**config.mk**
```make
export PLATFORM = ihp-sg13g2
export DESIGN_NAME = btb_update_ctrl
export DESIGN_NICKNAME = d
export VERILOG_FILES = /design/src/rtl/btb_update_ctrl_pkg.sv /design/src/rtl/btb_upd_fifo.sv /design/src/rtl/btb_update_ctrl.sv
export SDC_FILE = /design/constraint.sdc
export NUM_CORES = 1
export LEC_CHECK = 0
export BUFFER_PORTS_ARGS = -buffer_cell sg13g2_buf_4
export CORE_MARGIN = 25
export CORE_UTILIZATION = 36
export CTS_CLUSTER_DIAMETER = 100
export DETAILED_ROUTE_END_ITERATION = 6
export GPL_TIMING_DRIVEN = 0
export PLACE_DENSITY = 0.51
export SYNTH_ARGS = -nofsm -noshare
export SYNTH_HDL_FRONTEND = slang
export SYNTH_HIERARCHICAL = 1
export SYNTH_SLANG_ARGS = --single-unit
```
**constraint.sdc**
```tcl
create_clock -name clk -period 3.6 [get_ports clk]
set_input_delay 0.72 -clock clk [delete_from_list [all_inputs] [get_ports clk]]
set_output_delay 0.72 -clock clk [all_outputs]
set_load 0.01 [all_outputs]
```
**src/rtl/btb_update_ctrl_pkg.sv**
```systemverilog
// Shared definitions for the BTB update sequencer: FSM encoding, queued
// update entry layout and the sequential-fetch increment.
package btb_update_ctrl_pkg;

    localparam logic [0:0] ST_IDLE  = 1'b0;
    localparam logic [0:0] ST_SWEEP = 1'b1;

    localparam logic [31:0] PC_INC = 32'd4;

    typedef struct packed {
        logic [31:0] pc;
        logic [31:0] target;
    } btb_entry_t;

endpackage

```
**src/rtl/btb_upd_fifo.sv**
```systemverilog
// Small synchronous FIFO of pending BTB writes; head is visible combinationally
// so the top can register it on the pop cycle.
module btb_upd_fifo
    import btb_update_ctrl_pkg::*;
#(
    parameter int DEPTH = 4,
    parameter int CW    = $clog2(DEPTH) + 1
) (
    input  logic          clk,
    input  logic          rst,
    input  logic          push_i,
    input  btb_entry_t    push_data_i,
    input  logic          pop_i,
    input  logic          clear_i,
    output btb_entry_t    head_o,
    output logic          full_o,
    output logic          empty_o,
    output logic [CW-1:0] count_o
);
    localparam int AW = $clog2(DEPTH);

    btb_entry_t    mem_q [DEPTH];
    logic [AW-1:0] wr_ptr_q, rd_ptr_q;
    logic [CW-1:0] count_q;
    logic          do_push, do_pop;

    assign full_o  = (count_q == CW'(DEPTH));
    assign empty_o = (count_q == '0);
    assign count_o = count_q;
    assign head_o  = mem_q[rd_ptr_q];

    assign do_push = push_i & ~full_o & ~clear_i;
    assign do_pop  = pop_i & ~empty_o & ~clear_i;

    // Storage carries no reset so it can map onto distributed RAM.
    always_ff @(posedge clk) begin
        if (do_push) begin
            mem_q[wr_ptr_q] <= push_data_i;
        end
    end

    always_ff @(posedge clk) begin
        if (rst || clear_i) begin
            wr_ptr_q <= '0;
            rd_ptr_q <= '0;
            count_q  <= '0;
        end else begin
            if (do_push) wr_ptr_q <= wr_ptr_q + AW'(1);
            if (do_pop)  rd_ptr_q <= rd_ptr_q + AW'(1);
            case ({do_push, do_pop})
                2'b10:   count_q <= count_q + CW'(1);
                2'b01:   count_q <= count_q - CW'(1);
                default: count_q <= count_q;
            endcase
        end
    end

endmodule

```
**src/rtl/btb_update_ctrl.sv**
```systemverilog
// Resolves EX branches against fetch predictions, emits redirects, queues and
// drains BTB writes, and runs the full-table invalidation sweep.
module btb_update_ctrl
    import btb_update_ctrl_pkg::*;
#(
    parameter int DEPTH = 4,
    parameter int IDX_W = 8
) (
    input  logic             clk,
    input  logic             rst,
    input  logic             ex_valid,
    input  logic             ex_taken,
    input  logic [31:0]      ex_pc,
    input  logic [31:0]      ex_target,
    input  logic             ex_pred_hit,
    input  logic [31:0]      ex_pred_target,
    input  logic             flush_req,
    output logic             stall_ex,
    output logic             mispredict,
    output logic [31:0]      redirect_pc,
    output logic             br_update,
    output logic [31:0]      pc_ex,
    output logic [31:0]      target_pc,
    output logic             btb_inv,
    output logic [IDX_W-1:0] inv_idx,
    output logic             sweep_busy
);
    localparam int CW = $clog2(DEPTH) + 1;

    logic [0:0]       state_q, state_d;
    logic [IDX_W-1:0] idx_q, idx_d;
    logic             mis_q, mis_d;
    logic [31:0]      redir_q, redir_d;
    logic             upd_q, upd_d;
    logic [31:0]      upd_pc_q, upd_pc_d;
    logic [31:0]      upd_tgt_q, upd_tgt_d;

    btb_entry_t    fifo_head, fifo_wdata;
    logic          fifo_full, fifo_empty, fifo_push, fifo_pop;
    logic [CW-1:0] fifo_count;

    logic accept, tgt_mismatch, wr_req, drain_ok, bypass;

    assign stall_ex     = fifo_full;
    assign accept       = ex_valid & ~stall_ex;
    assign tgt_mismatch = (ex_pred_target != ex_target);
    assign wr_req       = accept & ex_taken & (ex_pc[1:0] == 2'b00)
                        & (~ex_pred_hit | tgt_mismatch);

    // A write arriving at an empty idle queue skips the FIFO so it lands in N+1.
    assign drain_ok  = (state_q == ST_IDLE) & ~flush_req;
    assign bypass    = drain_ok & fifo_empty & wr_req;
    assign fifo_pop  = drain_ok & ~fifo_empty;
    assign fifo_push = wr_req & ~flush_req & ~bypass;
    assign fifo_wdata = '{pc: ex_pc, target: ex_target};

    btb_upd_fifo #(.DEPTH(DEPTH), .CW(CW)) u_fifo (
        .clk        (clk),
        .rst        (rst),
        .push_i     (fifo_push),
        .push_data_i(fifo_wdata),
        .pop_i      (fifo_pop),
        .clear_i    (flush_req),
        .head_o     (fifo_head),
        .full_o     (fifo_full),
        .empty_o    (fifo_empty),
        .count_o    (fifo_count)
    );

    always_comb begin
        mis_d     = accept & ((ex_taken & (~ex_pred_hit | tgt_mismatch))
                            | (~ex_taken & ex_pred_hit));
        redir_d   = redir_q;
        if (mis_d) redir_d = ex_taken ? ex_target : ex_pc + PC_INC;

        upd_d     = bypass | fifo_pop;
        upd_pc_d  = upd_pc_q;
        upd_tgt_d = upd_tgt_q;
        if (fifo_pop) begin
            upd_pc_d  = fifo_head.pc;
            upd_tgt_d = fifo_head.target;
        end else if (bypass) begin
            upd_pc_d  = ex_pc;
            upd_tgt_d = ex_target;
        end
    end

    always_comb begin
        state_d = state_q;
        idx_d   = idx_q;
        if (flush_req) begin
            state_d = ST_SWEEP;
            idx_d   = '0;
        end else if (state_q == ST_SWEEP) begin
            if (&idx_q) begin
                state_d = ST_IDLE;
                idx_d   = '0;
            end else begin
                idx_d = idx_q + IDX_W'(1);
            end
        end
    end

    always_ff @(posedge clk) begin
        if (rst) begin
            state_q   <= ST_IDLE;
            idx_q     <= '0;
            mis_q     <= 1'b0;
            redir_q   <= '0;
            upd_q     <= 1'b0;
            upd_pc_q  <= '0;
            upd_tgt_q <= '0;
        end else begin
            state_q   <= state_d;
            idx_q     <= idx_d;
            mis_q     <= mis_d;
            redir_q   <= redir_d;
            upd_q     <= upd_d;
            upd_pc_q  <= upd_pc_d;
            upd_tgt_q <= upd_tgt_d;
        end
    end

    assign mispredict  = mis_q;
    assign redirect_pc = redir_q;
    assign br_update   = upd_q;
    assign pc_ex       = upd_pc_q;
    assign target_pc   = upd_tgt_q;
    assign btb_inv     = (state_q == ST_SWEEP);
    assign sweep_busy  = (state_q == ST_SWEEP);
    assign inv_idx     = idx_q;

endmodule

```
[Word-level counts from Yosys, hierarchy flattened]
Memory sizes are Yosys's and may differ from the RTL's. A register that Yosys moved wholly into a read port is not among the register bits.
Cells that the tools add are included.
Widths: inputs -> output; s select.
Storage, ports and cells
  flip-flop bits (word level): 114
  memory bits (writable): 256
  input bits: 102
  output and inout port bits: 109
  memories kept: 1
Memories
  u_fifo.mem_q: words 4, bits a word 64, rd ports 1, clocked after memory_dff 1, write ports 1, RTL line btb_upd_fifo.sv:22  | btb_entry_t mem_q [DEPTH];
Operators by class
  add/subtract/negate cells: 6
  equal/unequal tests: 4
  muxes and demuxes: 14
  bitwise logic cells: 27
  reductions and logical operators: 7
Operators with widths (count)
  $mux 32: 5
  $add 32x3->32 const B: 1
  $ne 32x32->1: 1
  $and 1x1->1: 17
  $add 8x1->8 const B: 1
  $mux 8: 1
  $reduce_and 8->1: 1
  $not 1->1: 7
  $pmux 3 s2: 1
  $mux 1: 5
  $add 2x1->2 const B: 2
  $mux 2: 2
  $reduce_bool 2->1: 2
  $add 3x1->3 const B: 1
  $eq 3x3->1 const B: 1
  $logic_not 3->1: 1
  $or 1x1->1: 3
  $sub 3x1->3 const B: 1
  $eq 2x1->1 const B: 1
  $eq 2x2->1 const B: 1
  $logic_not 2->1: 1
  $reduce_or 2->1: 1
  $logic_or 1x1->1: 1

[Longest topological paths before layout]
Gate-level depths: netlist (run 1).
  depth after elaboration: 13
  gate-level depth with buffers: 16

[Cells and area by module]
Netlist (run 1), hierarchy kept.
Modules (own cells, without submodules)
  btb_upd_fifo: instances 1, cells an instance 679, area an instance 21602.2 µm²
  btb_update_ctrl: instances 1, cells an instance 870, area an instance 12930.6 µm²

[Worst setup path after synthesis (run 1)]
OpenSTA, ideal clock, no wires.
  kind: input -> register
  start: input ex_target[11]
  end: memory u_fifo/mem_q[0][0] (netlist bit)
  arrival: 2342 ps
  data required time: 3478 ps
  path slack: 1136 ps
  cell stages on the path: 14
  path through: xor2_1 > nor4_1 > nand4_1 > buf_1 > nor4_2 > buf_4 > buf_8 > nor3_1 > buf_8 > o21ai_1 > or4_2 > buf_16 > buf_16 > mux2_1
On the way
  longest elaborated chain between the ends: 10
RTL lines
  from (decl): RTL line btb_update_ctrl.sv:14  | input logic [31:0] ex_target,
  $ne 32x32->1 *: RTL line btb_update_ctrl.sv:46  | assign tgt_mismatch = (ex_pred_target != ex_target);
  $or 1x1->1 *: RTL line btb_update_ctrl.sv:48  | & (~ex_pred_hit | tgt_mismatch);
  $and 1x1->1 *: RTL line btb_update_ctrl.sv:48
  $and 1x1->1: RTL line btb_update_ctrl.sv:52  | assign bypass = drain_ok & fifo_empty & wr_req;
  $not 1->1: RTL line btb_update_ctrl.sv:54  | assign fifo_push = wr_req & ~flush_req & ~bypass;
  $and 1x1->1 *: RTL line btb_update_ctrl.sv:54
  net fifo_push: RTL line btb_update_ctrl.sv:39  | logic fifo_full, fifo_empty, fifo_push, fifo_pop;
  $and 1x1->1 * (2 in series): RTL line btb_upd_fifo.sv:32  | assign do_push = push_i & ~full_o & ~clear_i;
  $mux 1 *: RTL line btb_upd_fifo.sv:37  | if (do_push) begin
  $mux 1 (implied by the code) *: RTL line btb_upd_fifo.sv:38  | mem_q[wr_ptr_q] <= push_data_i;
  to (decl): RTL line btb_upd_fifo.sv:22
Mark *: on every way through the listed nets, which the timed path passes. The rest lies on a longest branch.

[Final worst setup path (run 1)]
  start: input ex_target[11]
  end: memory u_fifo/mem_q[0][22] (netlist bit)
The elaborated chain is that of the path after synthesis.

==> results.txt, run 1 <==
The number of CTS-inserted buffers is 56. The net count of the finished layout came out at 2422. In the routed layout, each cell is associated on average with a via count of 6.05. The number of iterations in the first detailed-routing pass is 5. TritonCTS built the clock tree. The post-synthesis average cell area came out at 22.3 µm².

The placement row count is 81. The flow ran to the end, and the final reports show no timing, DRC or antenna violations. The primary flip-flop cell chosen by synthesis mapping is sg13g2_dfrbpq_1. The routability-driven placement congestion ratio came out at 0.535.

Across the routed clock network, the largest skew measured is ~0.0072 ns. STA classifies the critical path startpoint as an input port. The final critical path takes up 94.0% of the cycle.

The relative contribution of sequential cells to total power came out at around 60%. After synthesis, the cell types taking the most area are sg13g2_dfrbpq_1 53%, sg13g2_mux2_1 14%, sg13g2_mux4_1 7.1%, sg13g2_o21ai_1 3.2%, sg13g2_a21oi_1 2.6%. The final max-slew violation count is 0.

The clock transition at the register clock pins on the worst setup and hold paths after CTS is roughly 0.030 ns. At the placement stage, the worst setup path has a slack of -1.14 ns. The number of global-route vias before repair came out at between 15000 and 20000. The synthesized design contains 372 register bits. For this design the ratio of total power to cell area is 225 nW/µm².

The share of synthesized cell area in and, or, nand and nor gates is under 10%. The share of the Yosys chip area taken by registers is 52.8%. The level count of the clock H-tree is 3. Once routing completed, OpenROAD measured the worst setup slack at 0.217 ns. In the routed design, unresolved DRC markers number 0. The largest net degree at the start of global routing came out at 9.

The synthesis-to-layout area growth came out at 27.2%. The inserted tap cell count came out at 0. The standard cell core area came out at approximately 95000 µm². Measured against its own limit, the worst slew margin works out to 80.1%. The number of DRC markers in iteration 0 came out at 636. Setup violations remaining at the end of the flow were counted as 0.

The Metal3 wire length came out at between 50000 and 60000 µm. The worst endpoint data arrival time came out at 3.55 ns. The clock period minus worst slack is 3.38 ns. Counting distinct cell types in the post-synthesis netlist gives 36. The total power is about 9.9 mW. The count of buffers inserted at the top-level ports is 210.

Of the cells placed in the final design, the portion with a size suffix greater than 1 is 16.1%. The number of antenna violations at the first check in global routing is 0. IR analysis of the VDD net gives a maximum drop of 0.00603 V. For this block, wires on Metal2 add up to about 43000 µm.

The initial cell density of the core came out at 36.5%. The relative contribution of combinational cells to total power came out at 5.3%. The cell internal power dissipation came out at 8.29 mW.

Across the run, the number of max-cap violations was 0. The type of the most critical hold path is register to register. The area fraction of the dominant cell type after synthesis came out at between 50% and 60%. Setup repair after global routing left no endpoint under its margin. The final count of hold timing violations is 0. The register-to-register setup slack is 0.26 ns.

The share of power burned in the clock network is 36.3%. After synthesis, the share of cell area in mux cells is 21.2%. The type of the worst setup path is input port to register. Once placement finished, the instance area stood at 41200 µm². The number of standard cells in the final layout excluding fillers is 2323. The total vias in the final route came out at approximately 14000. The root buffer cell chosen for the clock tree is sg13g2_buf_16. Detailed routing placed a total of 1270 µm of wire on Metal4.

The biggest fanout along the worst timing path came out at 8. The detailed-route wire length came out at 95300 µm. Clock latency on the worst-skew pair, taken at its later pin, is roughly 0.29 ns. The total grt overflow is 0. Once layout is done, the placed cells without fillers occupy 43900 µm².

Of the total synthesized cell area, the portion taken by XOR and XNOR cells is 2.56%. The total die area came out at 129000 µm². The dominant cell by count in the synthesized netlist is sg13g2_dfrbpq_1.

The max-fanout violation count came out at 0. The die span in x is between 300 and 400 µm. The detailed-placement wirelength estimate came out at roughly 75000 µm. The count of placed standard cells including taps came out at 2260. The die is 360 µm tall. The commonest cells after synthesis are 372 x sg13g2_dfrbpq_1, 270 x sg13g2_mux2_1, 122 x sg13g2_o21ai_1, 98 x sg13g2_a21oi_1, 74 x sg13g2_buf_1. The static leakage power is 3470 nW. The repair_antennas step left the layout with diodes totalling 0.

The critical path data required time is ~3.8 ns. The first global-routing pass estimated 134000 µm of wire. For this run, the number of Yosys warnings is 4. STA classifies the critical path endpoint as a register. In this run the remaining antenna-violating nets after routing total 0. The number of clock sinks seen by CTS is 372. The maximum number of buffers from clock root to sink came out at 3. At the pin with the least slew margin, the transition time is 0.499 ns.

sg13g2_dfrbpq_1 takes more of the synthesized area than any other cell. The switching part of the total power came out at between 10% and 20%. After technology mapping, the gate count stands at about 1500. The average detailed-routed wire length per instance is about 40 µm. In this run the power spent charging and discharging nets is 1.61 mW. The dominant combinational cell family by area after synthesis is multiplexers. The fraction of the mapped netlist area in compound gates came out at 7.98%. Derived from the worst setup path, the maximum achievable clock frequency is 0.296 GHz. In this run the count of I/O pins placed on the die edge is between 200 and 250. In this run the cell area of the synthesized design comes to between 30000 and 40000 µm².

Global routing used 9.52% of the available tracks across all layers.
-- what timing repair did --
item / 4_1_cts / 5_1_grt
pin swaps: 2 / 1
hold buffers: 0 / 0
resized for setup: 27 / 9
hold endpoints to repair: 0 / 0
endpoints found under the setup margin: 246 / 195
setup buffers: 1 / 1
-- registers in the layout, indices dropped and copies added (netlist names), named ones only --
signal,flops
br_update,1
btb_inv,1
inv_idx,8
mispredict,1
pc_ex,32
redirect_pc,32
target_pc,32
u_fifo/count_o,3
u_fifo/mem_q,256
u_fifo/rd_ptr_q,2
u_fifo/wr_ptr_q,2
-- metal layers --
metal | vias up | share of wire [%] | GRT usage, %
Metal1 | 7192 | - | -
Metal2 | 6709 | 45 | 19.8
Metal3 | 157 | 54 | 18.3
Metal4 | 2 | 1.3 | 0.0131
Metal5 | - | 0.0094 | 0
-- critical path, cell delays in order --
cell,delay [ns]
sg13g2_buf_4,0.11
sg13g2_xor2_1,0.12
sg13g2_nor4_1,0.17
sg13g2_nand4_1,0.26
sg13g2_buf_1,0.17
sg13g2_nor4_2,0.13
sg13g2_buf_4,0.16
sg13g2_buf_2,0.19
sg13g2_buf_8,0.12
sg13g2_buf_2,0.13
sg13g2_nor3_1,0.09
sg13g2_buf_8,0.11
sg13g2_o21ai_1,0.09
sg13g2_or4_2,0.17
sg13g2_buf_16,0.09
sg13g2_buf_4,0.18
sg13g2_buf_16,0.12
sg13g2_buf_2,0.18
sg13g2_mux2_1,0.20
-- stage by stage --
step / utilization (%) / TNS [ns] / hold WS (ns)
5_1_grt: 46.4 / 0 / 0.321
3_5_place_dp: 43.6 / -199.79 / 0.302
6_report: 46.4 / 0 / 0.311
2_1_floorplan: - / 0 / 0.296
4_1_cts: 46.4 / 0 / 0.312
3_3_place_gp: 42.5 / 0 / 0.299
-- power groups by stage --
stage | Sequential [mW] | Combinational [mW] | Clock [mW]
after floorplan | 5.82 | 0.262 | 0
after global placement | 5.83 | 0.497 | 0
after detailed placement | 5.83 | 0.519 | 0
after CTS | 5.79 | 0.522 | 3.62
after global routing | 5.79 | 0.576 | 3.78
final | 5.79 | 0.526 | 3.59
-- cell usage in the layout (no fill, tap or decap), drive strengths merged --
| cell type | synthesis | layout |
|---|---|---|
| inv | 19 | 23 |
| nor3 | 17 | 17 |
| or4 | 4 | 4 |
| a22oi | 65 | 65 |
| nor4 | 14 | 14 |
| xor2 | 35 | 35 |
| mux2 | 270 | 270 |
| tiehi | 2 | 372 |
| xnor2 | 26 | 26 |
| nand3b | 4 | 4 |
| and3 | 68 | 68 |
| nand2b | 9 | 9 |
| dfrbpq | 372 | 372 |
| or3 | 5 | 5 |
| nor2b | 22 | 22 |
| or2 | 2 | 2 |
| nand2 | 32 | 32 |
| buf | 146 | 546 |
| a221oi | 3 | 3 |
| mux4 | 64 | 64 |
| nor2 | 25 | 25 |
| nand4 | 17 | 17 |
| and4 | 6 | 6 |
| a21o | 1 | 1 |
| nand3 | 29 | 29 |
| and2 | 72 | 72 |
| a21oi | 98 | 98 |
| o21ai | 122 | 122 |
-- final timing paths --
path | from | end | depth (start not counted)
worst min-delay path | redirect_pc[26] | redirect_pc[26] | 2
worst max register to register | u_fifo/count_o[1] | u_fifo/mem_q[1][27] | 20
worst min register to register | redirect_pc[26] | redirect_pc[26] | 2
worst max-delay path | ex_target[11] | u_fifo/mem_q[0][22] | 19
-- area by class of cell --
| class | instances | area [µm²] |
|---|---|---|
| Fill cell | 5376 | 50700 |
| Sequential cell | 372 | 18200 |
| Multi-Input combinational cell | 1010 | 14300 |
| Timing Repair Buffer | 343 | 4100 |
| Tie cell | 372 | 2700 |
| Clock buffer | 57 | 2590 |
| Buffer | 146 | 1920 |
| Inverter | 19 | 103 |
| Clock inverter | 4 | 21.8 |
-- kinds of logic after synthesis --
kind of cell | after synthesis
flip-flops | 372
AND/OR/NAND/NOR | 326
XOR/XNOR | 61
multiplexers | 334
buffers and inverters | 165
other | 2
AO/OA/AOI/OAI | 289
No activity file was read; power rests on OpenSTA's default activity.
==> run 2: changes to the inputs <==
--- a/config.mk
+++ b/config.mk
@@ -6,6 +6,7 @@
 export NUM_CORES = 1
 export LEC_CHECK = 0
 export BUFFER_PORTS_ARGS = -buffer_cell sg13g2_buf_4
+export CAP_MARGIN = 20
 export CORE_MARGIN = 25
 export CORE_UTILIZATION = 36
 export CTS_CLUSTER_DIAMETER = 100
@@ -14,5 +15,4 @@
 export PLACE_DENSITY = 0.51
 export SYNTH_ARGS = -nofsm -noshare
 export SYNTH_HDL_FRONTEND = slang
-export SYNTH_HIERARCHICAL = 1
 export SYNTH_SLANG_ARGS = --single-unit
==> results.txt, run 2 <==
The dominant cell by count in the synthesized netlist is sg13g2_dfrbpq_1 (unchanged). Top library cells by usage in the layout, fill and taps aside: 372 x sg13g2_dfrbpq_1, 372 x sg13g2_tiehi, 317 x sg13g2_mux2_1 (was 372 x sg13g2_dfrbpq_1, 372 x sg13g2_tiehi, 270 x sg13g2_mux2_1). The detailed-placement wirelength estimate came out at 71000 µm (was 75400 µm). The multi-input logic area is 14300 µm² (about the same). The antenna diode count is 0 (unchanged). The largest net degree at the start of global routing came out at 9 (unchanged). The total die area came out at 132000 µm² (was 129000 µm²). The static leakage power came out at 3610 nW (was 3470 nW). The clock tree from TritonCTS is done (unchanged). The worst min-delay path endpoint was u_fifo.mem_q[2][33] (was redirect_pc[26]). The clock skew after layout came to 0.00625 ns (was 0.00720 ns). The sequential share of the synthesized area is 51.7% (was 52.8%).

The total of max-cap violations is 0 (unchanged). The placement row count was 82 (was 81). The post-detailed-placement cell area is 41000 µm² (was 41200 µm²). The level count of the clock H-tree came out at 3 (unchanged). The critical path data required time came out at 3.77 ns (about the same). The switching part of the total power is 16.3% (was 16.2%). Critical Path, Cell by Cell: buf_8 -> xnor2_1 -> nand4_1 -> or4_1 -> or3_1 -> buf_4 -> buf_16 -> buf_1 -> nand3_1 -> buf_8 -> buf_1 -> buf_8 -> buf_1 -> mux2_1 (was buf_4 -> xor2_1 -> nor4_1 -> nand4_1 -> buf_1 -> nor4_2 -> buf_4 -> buf_2 -> buf_8 -> buf_2 -> nor3_1 -> buf_8 -> o21ai_1 -> or4_2 -> buf_16 -> buf_4 -> buf_16 -> buf_2 -> mux2_1). The net count of the finished layout is 2407 (was 2422).

The number of DRC markers in iteration 0 came to 593 (was 636). The number of global-route vias before repair is 14800 (was 15400). The final count of hold timing violations was 0 (unchanged). The highest cell delay on the worst timing path is 0.45 ns (was 0.26 ns). The number of antenna violations at the first check in global routing came to 0 (unchanged).

The kind of cell with the highest combined delay on the critical path is buffers and inverters (unchanged). The library cell contributing the largest single delay on the critical path is sg13g2_buf_1 (was sg13g2_nand4_1). The number of flip-flops under the largest register name was 256 (unchanged).

The worst max-slew margin expressed relative to the limit is 76.5% (was 80.1%). The worst endpoint data arrival time came to 3.47 ns (was 3.55 ns). The area fraction of the dominant cell type after synthesis was 51.7% (was 52.8%). The synthesis-to-layout area growth is 23.7% (was 27.2%).

The start point of the worst min-delay path was u_fifo.mem_q[2][33] (was redirect_pc[26]). The number of CTS-inserted buffers is 56 (unchanged). The share of final-layout standard cells stronger than drive strength 1 is 13.8% (was 16.1%). The type of origin of the critical path was an input port (unchanged).

The post-detailed-route DRC marker count is 0 (unchanged). The count of buffers inserted at the top-level ports is 148 (was 210). The most area-hungry cell type in the Yosys netlist was sg13g2_dfrbpq_1 (unchanged). The fraction of the cycle the final worst path needs is 91.8% (was 94.0%). The total power came out at 10.1 mW (was 9.90 mW). The final core utilization came out at 45.1% (was 46.4%). The primary flip-flop cell chosen by synthesis mapping is sg13g2_dfrbpq_1 (unchanged). The highest achievable clock rate came out at 0.303 GHz (was 0.296 GHz). The switching power total was 1.65 mW (was 1.61 mW).

The routability-driven placement congestion ratio came out at 0.559 (was 0.535). The share of power burned in the clock network came out at 35.6% (was 36.3%). The number of iterations in the first detailed-routing pass was 4 (was 5).

The standard cell core area came out at 96700 µm² (was 94600 µm²). The insertion delay of the later-clocked pin in the worst-skew pair came to 0.29 ns (about the same). The final max-slew violation count came to 0 (unchanged). The number of nets with antenna violations after routing was 0 (unchanged).

The number of register bits inferred by synthesis came out at 372 (unchanged). The die span in y is 363 µm (was 360 µm). The biggest fanout along the worst timing path is 8 (unchanged). The total setup violations reported at the end of the flow is 0 (unchanged).

The reg-to-reg critical path endpoint is u_fifo.mem_q[1][12] (was u_fifo/mem_q[1][27]). The average detailed-routed wire length per instance came to 39.1 µm (was 41.0 µm). The total vias in the final route came out at 13500 (was 14100). The count of cells along the worst hold path came out at 1 (was 2). The max-fanout violation count was 0 (unchanged). The number of clock sinks seen by CTS is 372 (unchanged). The master cell of the clock root buffer is sg13g2_buf_16 (unchanged).

The number of post-CTS setup repair buffers came out at 0 (was 1). The overall global routing resource usage came out at 8.82% (was 9.52%). Commonest cells post-synth: 372 x sg13g2_dfrbpq_1, 317 x sg13g2_mux2_1, 150 x sg13g2_nand2_1, 88 x sg13g2_nor2b_1, 86 x sg13g2_a21oi_1 (was 372 x sg13g2_dfrbpq_1, 270 x sg13g2_mux2_1, 122 x sg13g2_o21ai_1, 98 x sg13g2_a21oi_1, 74 x sg13g2_buf_1). The maximum number of buffers from clock root to sink came out at 3 (unchanged). Outcome: completed (unchanged). The capturing element type of the critical path was a register (unchanged). The count of buffer and inverter cells on the critical path is 8 (was 11). The number of fillers in the final layout is 5578 (was 5376). The number of warnings reported in the yosys synthesis log is 1 (was 4). Cells taking the most area after synthesis: sg13g2_dfrbpq_1 52%, sg13g2_mux2_1 16%, sg13g2_mux4_1 6.9%, sg13g2_nand2_1 3.1%, sg13g2_buf_8 2.7% (was sg13g2_dfrbpq_1 53%, sg13g2_mux2_1 14%, sg13g2_mux4_1 7.1%, sg13g2_o21ai_1 3.2%, sg13g2_a21oi_1 2.6%).

The initial cell density of the core is 36.4% (was 36.5%). The register-to-register setup slack is 0.73 ns (was 0.26 ns). The wire length of the first global-routing pass came out at 127000 µm (was 134000 µm).

The die span in x came out at 363 µm (was 360 µm). The top-level port count is 211 (unchanged). The relative contribution of combinational cells to total power came to 6.3% (was 5.3%). The post-synthesis average cell area was 21.9 µm² (was 22.3 µm²). The register name with the most flops is u_fifo.mem_q (was u_fifo/mem_q). The type of the worst setup path is input port to register (unchanged). The actual transition at the worst max-transition pin is 0.590 ns (was 0.499 ns). The via density per instance came out at 5.86 (was 6.05). The detailed-route wire length came out at 90300 µm (was 95300 µm).

The total standard cell area after synthesis is 35200 µm² (was 34500 µm²). The cell internal power dissipation came out at 8.46 mW (was 8.29 mW). The post-route cell area came out at 43600 µm² (was 43900 µm²). The gate count of the mapped netlist is 1606 (was 1549). The depth of the most critical reg-to-reg path came out at 14 (was 20). The relative contribution of sequential cells to total power came out at 58.1% (was 58.4%). The total power density per cell area is 232 nW/µm² (was 225 nW/µm²). The distinct cell type count of the synthesized netlist came out at 34 (was 36). The clock transition at the register clock pins on the worst setup and hold paths after CTS came out at 0.02 ns (was 0.03 ns). The total grt overflow is 0 (unchanged). The combined flip-flop and latch cell area came out at 18200 µm² (unchanged). Unrepaired setup endpoints after global routing: false (unchanged).

The type of the most critical hold path is register to register (unchanged). The inserted tap cell count is 0 (unchanged). The launching point of the worst reg2reg path is u_fifo.count_o[0] (was u_fifo/count_o[1]). The number of buffers inserted for hold repair after clock tree synthesis is 0 (unchanged). The maximum resistive drop on vdd is 0.00496 V (was 0.00603 V). The clock period minus worst slack came out at 3.30 ns (was 3.38 ns).
run 2: cell count changes after synthesis, sizes merged, moves of 9 or more:
cell,before,now
xor2,35,19
buf,146,192
a21oi,98,87
nand2,32,150
nand2b,9,19
and3,68,1
nand4,17,38
a22oi,65,2
o21ai,122,70
mux2,270,317
and2,72,23
xnor2,26,47
nor2,25,34
nor2b,22,88
run 2: through the flow:
step                      setup TNS, ns  setup WS (ns)  hold WS (ns)  cells
after floorplan                       0           1.48         0.254   1977
after global placement                0          0.861         0.263   2125
after detailed placement         -17.15         -0.344         0.267   2247
after CTS                             0       0.000115         0.274   2306
after global routing                  0         0.0605         0.284   2306
final                                 0          0.296         0.273   2306
run 2: what timing repair did:
| action | in CTS | in global routing |
|---|---|---|
| hold endpoints to repair | 0 | 0 |
| resized for setup | 0 | 1 |
| setup endpoints to repair | 0 | 39 |
run 2: final cells by class:
cell class,instances,area share (%)
Buffer,192,6.09
Clock buffer,58,5.99
Clock inverter,1,0.0125
Inverter,13,0.162
Multi-Input combinational cell,1028,32.8
Sequential cell,372,41.8
Tie cell,372,6.19
Timing Repair Buffer,270,6.96
run 2: worst reg2reg max path: cells and delay by family, from the launching register on:
kind	cells	stage delay (ns)
DFF	1	0.17
muxes	1	0.23
AOI/OAI and AO/OA	1	0.28
buffers and inverters	9	1.61
and+or+nand+nor	3	0.46
run 2: worst max-delay path by stage:
| stage | startpoint | endpoint | depth (start not counted) |
|---|---|---|---|
| global placement | ex_target[30] | target_pc[30] | 11 |
| floorplan | ex_target[17] | pc_ex[10] | 11 |
| finish | ex_target[16] | u_fifo.mem_q[2][46] | 14 |
| detailed placement | ex_target[16] | pc_ex[6] | 14 |
| global route | ex_target[16] | u_fifo.mem_q[2][53] | 14 |
| CTS | ex_target[16] | pc_ex[7] | 14 |
run 2: metal layers:
layer	global-route usage [%]	routed length, µm	vias up
Metal1	-	-	7002
Metal2	19.2	43700	6345
Metal3	16.2	45600	164
Metal4	0	886	2
Metal5	0	2	-
run 2: logic make-up (layout without fill, tap and decap cells):
group / Yosys count / after routing / share of synthesized area (%)
other: 1 / 372 / 0.0206
flip-flops: 372 / 372 / 51.7
buffers and inverters: 205 / 534 / 7.74
AND/OR/NAND/NOR: 418 / 418 / 10.3
XOR/XNOR: 66 / 66 / 2.72
AO/OA/AOI/OAI: 163 / 163 / 4.27
multiplexers: 381 / 381 / 23.2
run 2: power by group through the flow:
stage	Sequential [mW]	Clock, mW	Combinational [mW]
after floorplan	5.90	0	0.417
after global placement	5.92	0	0.603
after detailed placement	5.93	0	0.629
after CTS	5.88	3.64	0.633
after global routing	5.89	3.78	0.694
final	5.88	3.60	0.633
